### config.mk
export PLATFORM = asap7
export DESIGN_NAME = cpu_sequencer
export DESIGN_NICKNAME = d
export VERILOG_FILES = /design/src/rtl/cpu_pkg.sv /design/src/rtl/cpu_sequencer_timer.sv /design/src/rtl/cpu_sequencer.sv
export SDC_FILE = /design/constraint.sdc
export NUM_CORES = 1
export LEC_CHECK = 0
export ABC_AREA = 1
export BUFFER_PORTS_ARGS = -buffer_cell BUFx3_ASAP7_75t_R
export CAP_MARGIN = 20
export CORE_AREA = 1 1 10.1 10.3
export CORNER = TC
export DETAILED_ROUTE_END_ITERATION = 8
export DIE_AREA = 0 0 11.1 11.3
export SYNTH_ARGS = -nofsm -noshare
export SYNTH_HDL_FRONTEND = slang
export SYNTH_SLANG_ARGS = --single-unit
### constraint.sdc
# times in ps, capacitances in fF
create_clock -name clk -period 360 [get_ports clk]
set_clock_uncertainty 5 [all_clocks]
set_input_delay 54 -clock clk [delete_from_list [all_inputs] [get_ports clk]]
set_output_delay 54 -clock clk [all_outputs]
set_load 1 [all_outputs]
### src/rtl/cpu_pkg.sv
// Shared definitions for the multi-cycle CPU control sequencer.
package cpu_pkg;

  typedef logic [2:0] state_t;

  localparam state_t ST_IDLE      = 3'd0;
  localparam state_t ST_FETCH     = 3'd1;
  localparam state_t ST_DECODE    = 3'd2;
  localparam state_t ST_EXECUTE   = 3'd3;
  localparam state_t ST_WRITEBACK = 3'd4;
  localparam state_t ST_HALTED    = 3'd5;
  localparam state_t ST_FAULT     = 3'd6;

  localparam logic [2:0] HALT_OP_DEFAULT = 3'b111;

  localparam int unsigned OPC_MSB = 7;
  localparam int unsigned OPC_LSB = 5;

endpackage

### src/rtl/cpu_sequencer_timer.sv
// Loadable down-counter with terminal-count flag, used for fetch timeout and execute length.
module seq_timer #(
  parameter int unsigned W = 8
) (
  input  logic         clk,
  input  logic         rst_n,
  input  logic         load,
  input  logic         en,
  input  logic [W-1:0] load_val,
  output logic         tc
);

  logic [W-1:0] count_q, count_d;

  always_comb begin
    count_d = count_q;
    if (load) begin
      count_d = load_val;
    end else if (en && (count_q != '0)) begin
      count_d = count_q - W'(1);
    end
  end

  always_ff @(posedge clk or negedge rst_n) begin
    if (!rst_n) begin
      count_q <= '0;
    end else begin
      count_q <= count_d;
    end
  end

  assign tc = (count_q == '0);

endmodule

### src/rtl/cpu_sequencer.sv
// Fetch/decode/execute/writeback control sequencer gating PC, IR and register-file writes.
module cpu_sequencer
  import cpu_pkg::*;
#(
  parameter logic [2:0]  HALT_OP       = HALT_OP_DEFAULT,
  parameter int unsigned FETCH_TIMEOUT = 8,
  parameter int unsigned EXEC_CYCLES   = 1,
  parameter int unsigned CNT_W         = 16
) (
  input  logic             clk,
  input  logic             rst,
  input  logic             run,
  input  logic             step,
  input  logic             clear,
  input  logic [2:0]       opcode,
  input  logic             ctrl_reg_write,
  input  logic             imem_ack,
  output logic             imem_req,
  output logic             ir_load,
  output logic             pc_en,
  output logic             rf_we,
  output logic             busy,
  output logic             halted,
  output logic             fault,
  output logic [2:0]       state_o,
  output logic [CNT_W-1:0] retired
);

  localparam logic [7:0] FETCH_LOAD = 8'(FETCH_TIMEOUT - 1);
  localparam logic [3:0] EXEC_LOAD  = 4'(EXEC_CYCLES - 1);

  state_t           state_q, state_d;
  logic             single_q, single_d;
  logic [CNT_W-1:0] retired_q, retired_d;
  logic             fetch_tc, exec_tc;

  // Timers reload whenever outside their state, so each entry starts a fresh count.
  seq_timer #(.W(8)) u_fetch_timer (
    .clk      (clk),
    .rst_n    (rst),
    .load     (state_q != ST_FETCH),
    .en       ((state_q == ST_FETCH) && !imem_ack),
    .load_val (FETCH_LOAD),
    .tc       (fetch_tc)
  );

  seq_timer #(.W(4)) u_exec_timer (
    .clk      (clk),
    .rst_n    (rst),
    .load     (state_q != ST_EXECUTE),
    .en       (state_q == ST_EXECUTE),
    .load_val (EXEC_LOAD),
    .tc       (exec_tc)
  );

  always_comb begin
    state_d   = state_q;
    single_d  = single_q;
    retired_d = retired_q;
    case (state_q)
      ST_IDLE: begin
        if (run) begin
          state_d  = ST_FETCH;
          single_d = 1'b0;
        end else if (step) begin
          state_d  = ST_FETCH;
          single_d = 1'b1;
        end
      end
      ST_FETCH: begin
        if (imem_ack)      state_d = ST_DECODE;
        else if (fetch_tc) state_d = ST_FAULT;
      end
      ST_DECODE:  state_d = (opcode == HALT_OP) ? ST_HALTED : ST_EXECUTE;
      ST_EXECUTE: if (exec_tc) state_d = ST_WRITEBACK;
      ST_WRITEBACK: begin
        if (retired_q != '1) retired_d = retired_q + CNT_W'(1);
        state_d = (single_q || !run) ? ST_IDLE : ST_FETCH;
      end
      ST_HALTED, ST_FAULT: if (clear) state_d = ST_IDLE;
      default: state_d = ST_IDLE;
    endcase
  end

  always_ff @(posedge clk or negedge rst) begin
    if (!rst) begin
      state_q   <= ST_IDLE;
      single_q  <= 1'b0;
      retired_q <= '0;
    end else begin
      state_q   <= state_d;
      single_q  <= single_d;
      retired_q <= retired_d;
    end
  end

  assign imem_req = (state_q == ST_FETCH);
  assign ir_load  = (state_q == ST_FETCH) && imem_ack;
  assign pc_en    = (state_q == ST_WRITEBACK);
  assign rf_we    = (state_q == ST_WRITEBACK) && ctrl_reg_write;
  assign busy     = (state_q == ST_FETCH) || (state_q == ST_DECODE) ||
                    (state_q == ST_EXECUTE) || (state_q == ST_WRITEBACK);
  assign halted   = (state_q == ST_HALTED);
  assign fault    = (state_q == ST_FAULT);
  assign state_o  = state_q;
  assign retired  = retired_q;

endmodule
* Word level (Yosys, flattened, before mapping)
Index checks and enable logic that the tools add are counted.
Storage, ports and cells: register bits 32, input bits 10, output and inout port bits 26
Cells by class: reduce and logical (&&, ||, !) cells 23, $add $sub $neg 3, muxes and demuxes 15, equal/unequal tests 14
Operator list (count):
- $mux 3 | 7
- $pmux 3 s6 | 1
- $add 16x1->16 const B | 1
- $mux 8 | 2
- $ne 16x16->1 const B | 1
- $eq 3x3->1 const B | 4
- $logic_not 8->1 | 1
- $mux 4 | 2
- $reduce_bool 8->1 | 1
- $sub 8x1->8 const B | 1
- $eq 3x2->1 const B | 2
- $ne 3x2->1 const B | 2
- $reduce_bool 2->1 | 3
- $logic_and 1x1->1 | 5
- $logic_not 4->1 | 1
- $logic_or 1x1->1 | 4
- $ne 2x2->1 const B | 2
- $reduce_and 2->1 | 2
- $reduce_and 4->1 | 1
- $reduce_bool 4->1 | 1
- $sub 4x1->4 const B | 1
- $eq 3x1->1 const B | 1
- $logic_not 3->1 | 1
- $mux 1 | 3
- other kinds (4) | 5

* Depth between registers and ports, before layout
Gate-level depths: netlist of run 1.
depth in word-level cells 5, gate-level depth with buffers 9, gate-level depth less buffers 8

* Hierarchy
A second synthesis of run 1 with hierarchy kept.
Second synthesis, totals: cell total of the unflattened synthesis 283, area total of the unflattened synthesis 37.252 µm²
Modules (own cells, without submodules):
- cpu_sequencer | times used 1, area each 22.453 µm², cells an instance 172
- seq_timer (u_fetch_timer) | times used 1, area each 10.177 µm², cells an instance 76
- seq_timer (u_exec_timer) | times used 1, area each 4.622 µm², cells an instance 35

* Worst setup path before layout of run 1
OpenSTA, ideal clock, no wires.
path type register to register, start point register retired_q[1] (netlist: retired[1]), end point register retired_q[14] (netlist: retired[14]), cell stages (with the launch flop) 8, buffers on the path 1, library setup time 28.5 ps, period minus slack after synthesis 278.9 ps, arrival time 245.3 ps, setup slack 81.1 ps, cells stage by stage DFFASRHQNx1 > NOR2x2 > NAND2x2 > NOR2x2 > AOI21x1 > BUFx6f > OAI21x1 > OAI21x1
Between the ends: word-level cells in the longest chain between the ends 2
RTL lines:
- from (decl) | line cpu_sequencer.sv:34 | logic [CNT_W-1:0] retired_q, retired_d;
- from (signal assigned) | line cpu_sequencer.sv:93 | retired_q <= retired_d;
- parallel branches: the longest is 2 deep, another holds $add 16x1->16
Several ways; the timed one is not identified. A chain may end at the register's enable or synchronous reset.

* Worst setup path in the final report of run 1
start point register state_q[0] (netlist: state_o[0]), end point output ir_load
Between the ends: word-level cells in the longest chain between the ends 2
RTL lines:
- from (decl) | line cpu_sequencer.sv:32 | state_t state_q, state_d;
- from (signal assigned) | line cpu_sequencer.sv:91 | state_q <= state_d;
- $eq 3x1->1 | line cpu_sequencer.sv:98 | assign ir_load = (state_q == ST_FETCH) && imem_ack;
- $logic_and 1x1->1 | line cpu_sequencer.sv:98
- to (decl) | line cpu_sequencer.sv:19 | output logic ir_load,
No other way between the ends.

==> impl_metrics.tcl, run 1 <==
set metrics [dict create \
    setup_viol 0 \
    dieHeight_um 11.30 \
    syn_avg_cell_area_um2 0.1400 \
    area_occupied_by_multi_input_gates_um2 17.60 \
    drt_iter0_drc 33 \
    most-common-layout-cells "BUFx3_ASAP7_75t_R (37), NAND2x1_ASAP7_75t_R (32), DFFASRHQNx1_ASAP7_75t_R (32), TIEHIx1_ASAP7_75t_R (32), NOR2x1_ASAP7_75t_R (28)" \
    grt_first_pass_wirelength_um 864 \
    worstSetupEndpointType "primary output" \
    grt_max_degree 33 \
    hold_buffers 0 \
    detail_route.drc_violations 0 \
    synth_seq_cells 32 \
    post-route-min-period_ps 327.0 \
    cts_tree "done" \
    hpwl_um 411.3 \
    run_status "complete, no violations" \
    gp_congestion 0.5288 \
    layout_overhead_on_the_synthesized_area_pct 20.42 \
    worst_path_maximum_fanout 8 \
    numCtsBuffers 5 \
    yosysWarningCount 1 \
    synth_flop_cell "DFFASRHQNx1_ASAP7_75t_R" \
    grt_usage 0.05354 \
    cts_resized 0 \
    count_of_final_hold_check_violations 0 \
    die_w_um 11.10 \
    dr_vias 2010 \
    die_outline_area_um2 125.4 \
    wl_m2_um 216 \
    required_arrival_time_at_the_worst_endpoint_ps 301 \
    max_slew_margin 0.6765 \
    initial_utilization 0.3850 \
    timing_max_transition_violations_final 0 \
    critPathArrivalTime_ps 268 \
    worstSetupPathType "reg -> out" \
    remaining_overflow_grt 0 \
    fp.coreArea_um2 83.28 \
    topRoutingLayerUsed "M5" \
    placement.setup.worst_slack_ps 45.04 \
    layout.area.seq_um2 12.13 \
    yosys.cell_types.count 30 \
    postRouteAntennaNets 0 \
    antenna_cells 0 \
    post_drt_via_cell_ratio 5.477 \
    first_global_vias 1926 \
    synth_area_um2 32.06 \
    m3RoutedLength_um 247 \
    final_common_cell "BUFx3_ASAP7_75t_R" \
    cts_setup_buffers 0 \
    rsz0062_at_grt "no" \
    core.rowCount 34 \
    worstSkewPairLatency_ps 52 \
    boundaryPins 36 \
    hp_class "in -> async" \
    drt_wl_total_um 516 \
    total_leakage_power_nw 29.18 \
    max_clock_freq_ghz 3.058 \
    synth_seq_area_share 0.3784 \
    place.port_buffers 35 \
    fin_setup_tns_ps 0 \
    p_per_area_nw_per_um2 9815 \
    count_of_tritonroute_iterations_in_the_first_routing_pass 2 \
    nFillCells 497 \
    hold_ws_ps 2.181 \
    cts_root_buffer "BUFx2_ASAP7_75t_R" \
    cts.sink_count 32 \
    postLayoutSetupSlackWorst_ps 32.97 \
    async_flop_share 1.000 \
    maxCapViolCount 0 \
    m4RoutedLength_um 37 \
    cts-htree-levels 2 \
    drive_gt1_frac 0.3144 \
    timing.final.crit_share 0.9084 \
    synth_cells 229 \
    path_clk_slew_ps 32 \
    number_of_nets_in_the_finished_design 309 \
    crit_path_start_kind "flop" \
    max_slew.worst_pin.slew_ps 103.5 \
    detail_route.wl_per_cell_um 1.406 \
    max-clock-path-buffers 2 \
    power.ir.vdd_worst_v 0.002511 \
]
-- report_power, final --
group | leakage (nW) | total (W) | internal [W] | switching (W)
registers | 4.89 | 0.000119 | 0.0000934 | 0.0000253
logic | 23.6 | 0.000196 | 0.0000872 | 0.000109
clock network | 0.716 | 0.0000642 | 0.0000285 | 0.0000357
-- sequential cells by signal, summed over array words and instances (netlist names) --
| name | count |
|---|---|
| retired | 16 |
| single_q | 1 |
| state_o | 3 |
| u_exec_timer.count_q | 4 |
| u_fetch_timer.count_q | 8 |
-- routing by layer --
layer  GRT usage  vias up
M3        0.1027       55
M5       0.01604        0
M2        0.1196     1112
M7             0        -
M4       0.02422       20
M1             -      823
M6             0        0
-- stage by stage --
stage | cells | cell area, um^2 | total power [W] | util
final | 367 | 38.61 | 0.0003789 | 0.4636
after global routing | 367 | 38.61 | 0.0003949 | 0.4636
after CTS | 367 | 38.61 | 0.0003829 | 0.4636
after detailed placement | 360 | 37.97 | 0.0003198 | 0.4559
after global placement | 360 | 37.97 | 0.0003186 | 0.4559
after floorplan | 260 | 33.42 | 0.0002815 | -
-- kinds of logic (layout without fill, tap and decap cells) --
kind of cell	Yosys count	after routing	share of synthesized area
simple gates	105	105	0.3297
flops	32	32	0.3784
compound gates	43	43	0.1592
xor+xnor	12	12	0.06003
buf+inv	36	75	0.07140
other cells	1	32	0.001364
-- Yosys cell counts, types with 3 or more instances --
master | instances | share of area
BUFx6f_ASAP7_75t_R | 5 | 0.023
DFFASRHQNx1_ASAP7_75t_R | 32 | 0.38
XOR2x2_ASAP7_75t_R | 12 | 0.060
NAND2x1_ASAP7_75t_R | 32 | 0.087
AO21x1_ASAP7_75t_R | 3 | 0.0082
INVx1_ASAP7_75t_R | 25 | 0.034
NOR2x1_ASAP7_75t_R | 28 | 0.076
NOR2x2_ASAP7_75t_R | 7 | 0.032
AND2x2_ASAP7_75t_R | 13 | 0.035
OAI21x1_ASAP7_75t_R | 20 | 0.073
AOI21x1_ASAP7_75t_R | 10 | 0.036
AND3x1_ASAP7_75t_R | 7 | 0.019
NAND2x2_ASAP7_75t_R | 7 | 0.032
NAND3x1_ASAP7_75t_R | 5 | 0.025
OAI22x1_ASAP7_75t_R | 3 | 0.014
-- path summary, 6_finish.rpt --
kind,cells after the start,startpoint,endpoint,slack [ps]
setup / recovery,4,state_o[0],ir_load,33
hold / removal,1,rst,retired[14],2
setup reg to reg,6,state_o[0],u_fetch_timer.count_q[1],41
hold reg to reg,1,single_q,single_q,51
max in group asynchronous,1,rst,u_fetch_timer.count_q[4],317
min in group clk,2,run,single_q,5
-- worst max-delay path: stages, from the launching register on --
cell and delay [ps]:
DFFASRHQNx1_ASAP7_75t_R 93, INVx5_ASAP7_75t_R 25, AND3x1_ASAP7_75t_R 50, AND2x2_ASAP7_75t_R 30
BUFx3_ASAP7_75t_R 17
-- layout make-up --
class | instances | share of cell area
multi-input combinational | 160 | 0.4558
sequential | 32 | 0.3142
timing repair buffer | 38 | 0.08761
tap | 68 | 0.05136
inverter | 30 | 0.03814
tie | 32 | 0.03625
clock buffer | 7 | 0.01662
Power figures use the tool's default switching activity.
==> run 2: changes to the inputs <==
- clock period: 360 -> 365 ps (I/O delays scaled with it)
==> impl_metrics.tcl, run 2 (synthesis gave the netlist of run 1 again) <==
set metrics [dict create \
    run_status "complete, no violations" \
    number_of_nets_in_the_finished_design 309 \
    dieHeight_um 11.30 \
    fin_setup_tns_ps 0 \
    drt_iter0_drc 32 \
    layout_overhead_on_the_synthesized_area_pct 20.42 \
    max-clock-path-buffers 2 \
    postRouteAntennaNets 0 \
    power.switching_w 0.0001677 \
    max_clock_freq_ghz 3.047 \
    power.ir.vdd_worst_v 0.003384 \
    intPower_w 0.0002063 \
    cts_resized 0 \
    cts-htree-levels 2 \
    final_util 0.4636 \
    most-common-layout-cells "BUFx3_ASAP7_75t_R (37), NAND2x1_ASAP7_75t_R (32), DFFASRHQNx1_ASAP7_75t_R (32), TIEHIx1_ASAP7_75t_R (32), NOR2x1_ASAP7_75t_R (28)" \
    area_occupied_by_multi_input_gates_um2 17.60 \
    flip_flop_count_of_the_largest_register_all_copies_and_words_added 16 \
    fp.coreArea_um2 83.28 \
    cts.sink_count 32 \
    critPathArrivalTime_ps 268 \
    drive_gt1_frac 0.3144 \
    regToRegStartpoint "state_o[0]" \
    grt_usage 0.05434 \
    initial_utilization 0.3850 \
    hold_buffers 0 \
    gp_congestion 0.5321 \
    worst_path_max_delay_cell "DFFASRHQNx1_ASAP7_75t_R" \
    post-route-min-period_ps 328.2 \
    boundaryPins 36 \
    max_slew_margin 0.6802 \
    dr_vias 2016 \
    grt_max_degree 33 \
    post_drt_via_cell_ratio 5.493 \
    crit_chain "INVx5 > AND3x1 > AND2x2 > BUFx3" \
    p_per_area_nw_per_um2 9686 \
    worstSetupEndpointType "primary output" \
    nFillCells 481 \
    detail_route.drc_violations 0 \
    drt_wl_total_um 524 \
    timing.final.crit_share 0.8991 \
    sequentialPowerShare 0.314 \
    biggest_cell_delay_along_the_critical_path_ps 94 \
    max_slew.worst_pin.slew_ps 102.3 \
    crit_start "state_o[0]" \
    layout.area.seq_um2 12.13 \
    core.rowCount 34 \
    worstSetupPathType "reg -> out" \
    crit_path_start_kind "flop" \
    power.combinational.fraction 0.518 \
    path_clk_slew_ps 32 \
    setup_viol 0 \
    worstSkewPairLatency_ps 51 \
    rsz0062_at_grt "no" \
    swShare 0.4483 \
    cts_tree "done" \
    required_arrival_time_at_the_worst_endpoint_ps 305 \
    critical_path.endpoint "ir_load" \
    die_w_um 11.10 \
    placement.setup.worst_slack_ps 48.35 \
    first_global_vias 1936 \
    numCtsBuffers 5 \
    count_of_final_hold_check_violations 0 \
    detail_route.wl_per_cell_um 1.428 \
    hpwl_um 410.1 \
    total_leakage_power_nw 29.18 \
    cts_root_buffer "BUFx2_ASAP7_75t_R" \
    final_common_cell "BUFx3_ASAP7_75t_R" \
    power.clock.fraction 0.168 \
    reg2reg_depth 6 \
    maxCapViolCount 0 \
    rrSetupSlack_ps 43 \
    postLayoutSetupSlackWorst_ps 36.83 \
    count_of_tritonroute_iterations_in_the_first_routing_pass 2 \
    timing_max_transition_violations_final 0 \
    cts_setup_buffers 0 \
    hp_class "in -> async" \
    antenna_cells 0 \
    place.port_buffers 35 \
    remaining_overflow_grt 0 \
    die_outline_area_um2 125.4 \
    grt_first_pass_wirelength_um 881 \
    critical_path.reg2reg.endpoint "u_fetch_timer.count_q[1]" \
    worst_path_maximum_fanout 8 \
]
run 2: stage by stage:
step | hold WS, ps | cells | power (W) | cell area, um^2
3_3_place_gp | 51.77 | 360 | 0.0003141 | 37.97
5_1_grt | 3.252 | 367 | 0.0003908 | 38.61
4_1_cts | 5.054 | 367 | 0.0003780 | 38.61
6_report | 3.268 | 367 | 0.0003740 | 38.61
2_1_floorplan | 28.59 | 260 | 0.0002777 | 33.42
3_5_place_dp | 52.85 | 360 | 0.0003152 | 37.97
run 2: area by class of cell:
type / instances / area share
Timing Repair Buffer: 38 / 0.08761
Inverter: 30 / 0.03814
Multi-Input combinational cell: 160 / 0.4558
Tie cell: 32 / 0.03625
Clock buffer: 7 / 0.01662
Tap cell: 68 / 0.05136
Sequential cell: 32 / 0.3142
run 2: critical path, delay by kind of cell, from the launching register on:
kind          cells  cell delay [ps]
buf+inv           2               42
flops             1               94
simple gates      2               81
run 2: worst min-delay path by stage:
stage	startpoint	to	slack, ps
floorplan	rst	retired[0]	29
global placement	single_q	single_q	52
detailed placement	single_q	single_q	53
CTS	run	single_q	5
global route	run	single_q	3
finish	rst	retired[14]	3
run 2: power by group through the flow:
stage | logic, W | registers [W] | clock network (W)
5_1_grt | 0.000204 | 0.000119 | 0.0000677
2_1_floorplan | 0.000164 | 0.000114 | 0
6_report | 0.000194 | 0.000117 | 0.0000630
3_3_place_gp | 0.000195 | 0.000119 | 0
3_5_place_dp | 0.000195 | 0.000120 | 0
4_1_cts | 0.000196 | 0.000117 | 0.0000649
run 2: routing by layer:
layer | GRT usage | wire, um | up-vias
M1 | - | - | 823
M2 | 0.1198 | 216 | 1107
M3 | 0.1062 | 254 | 68
M4 | 0.02389 | 39 | 18
M5 | 0.01604 | 15 | 0
M6 | 0 | 0 | 0
M7 | 0 | 0 | -
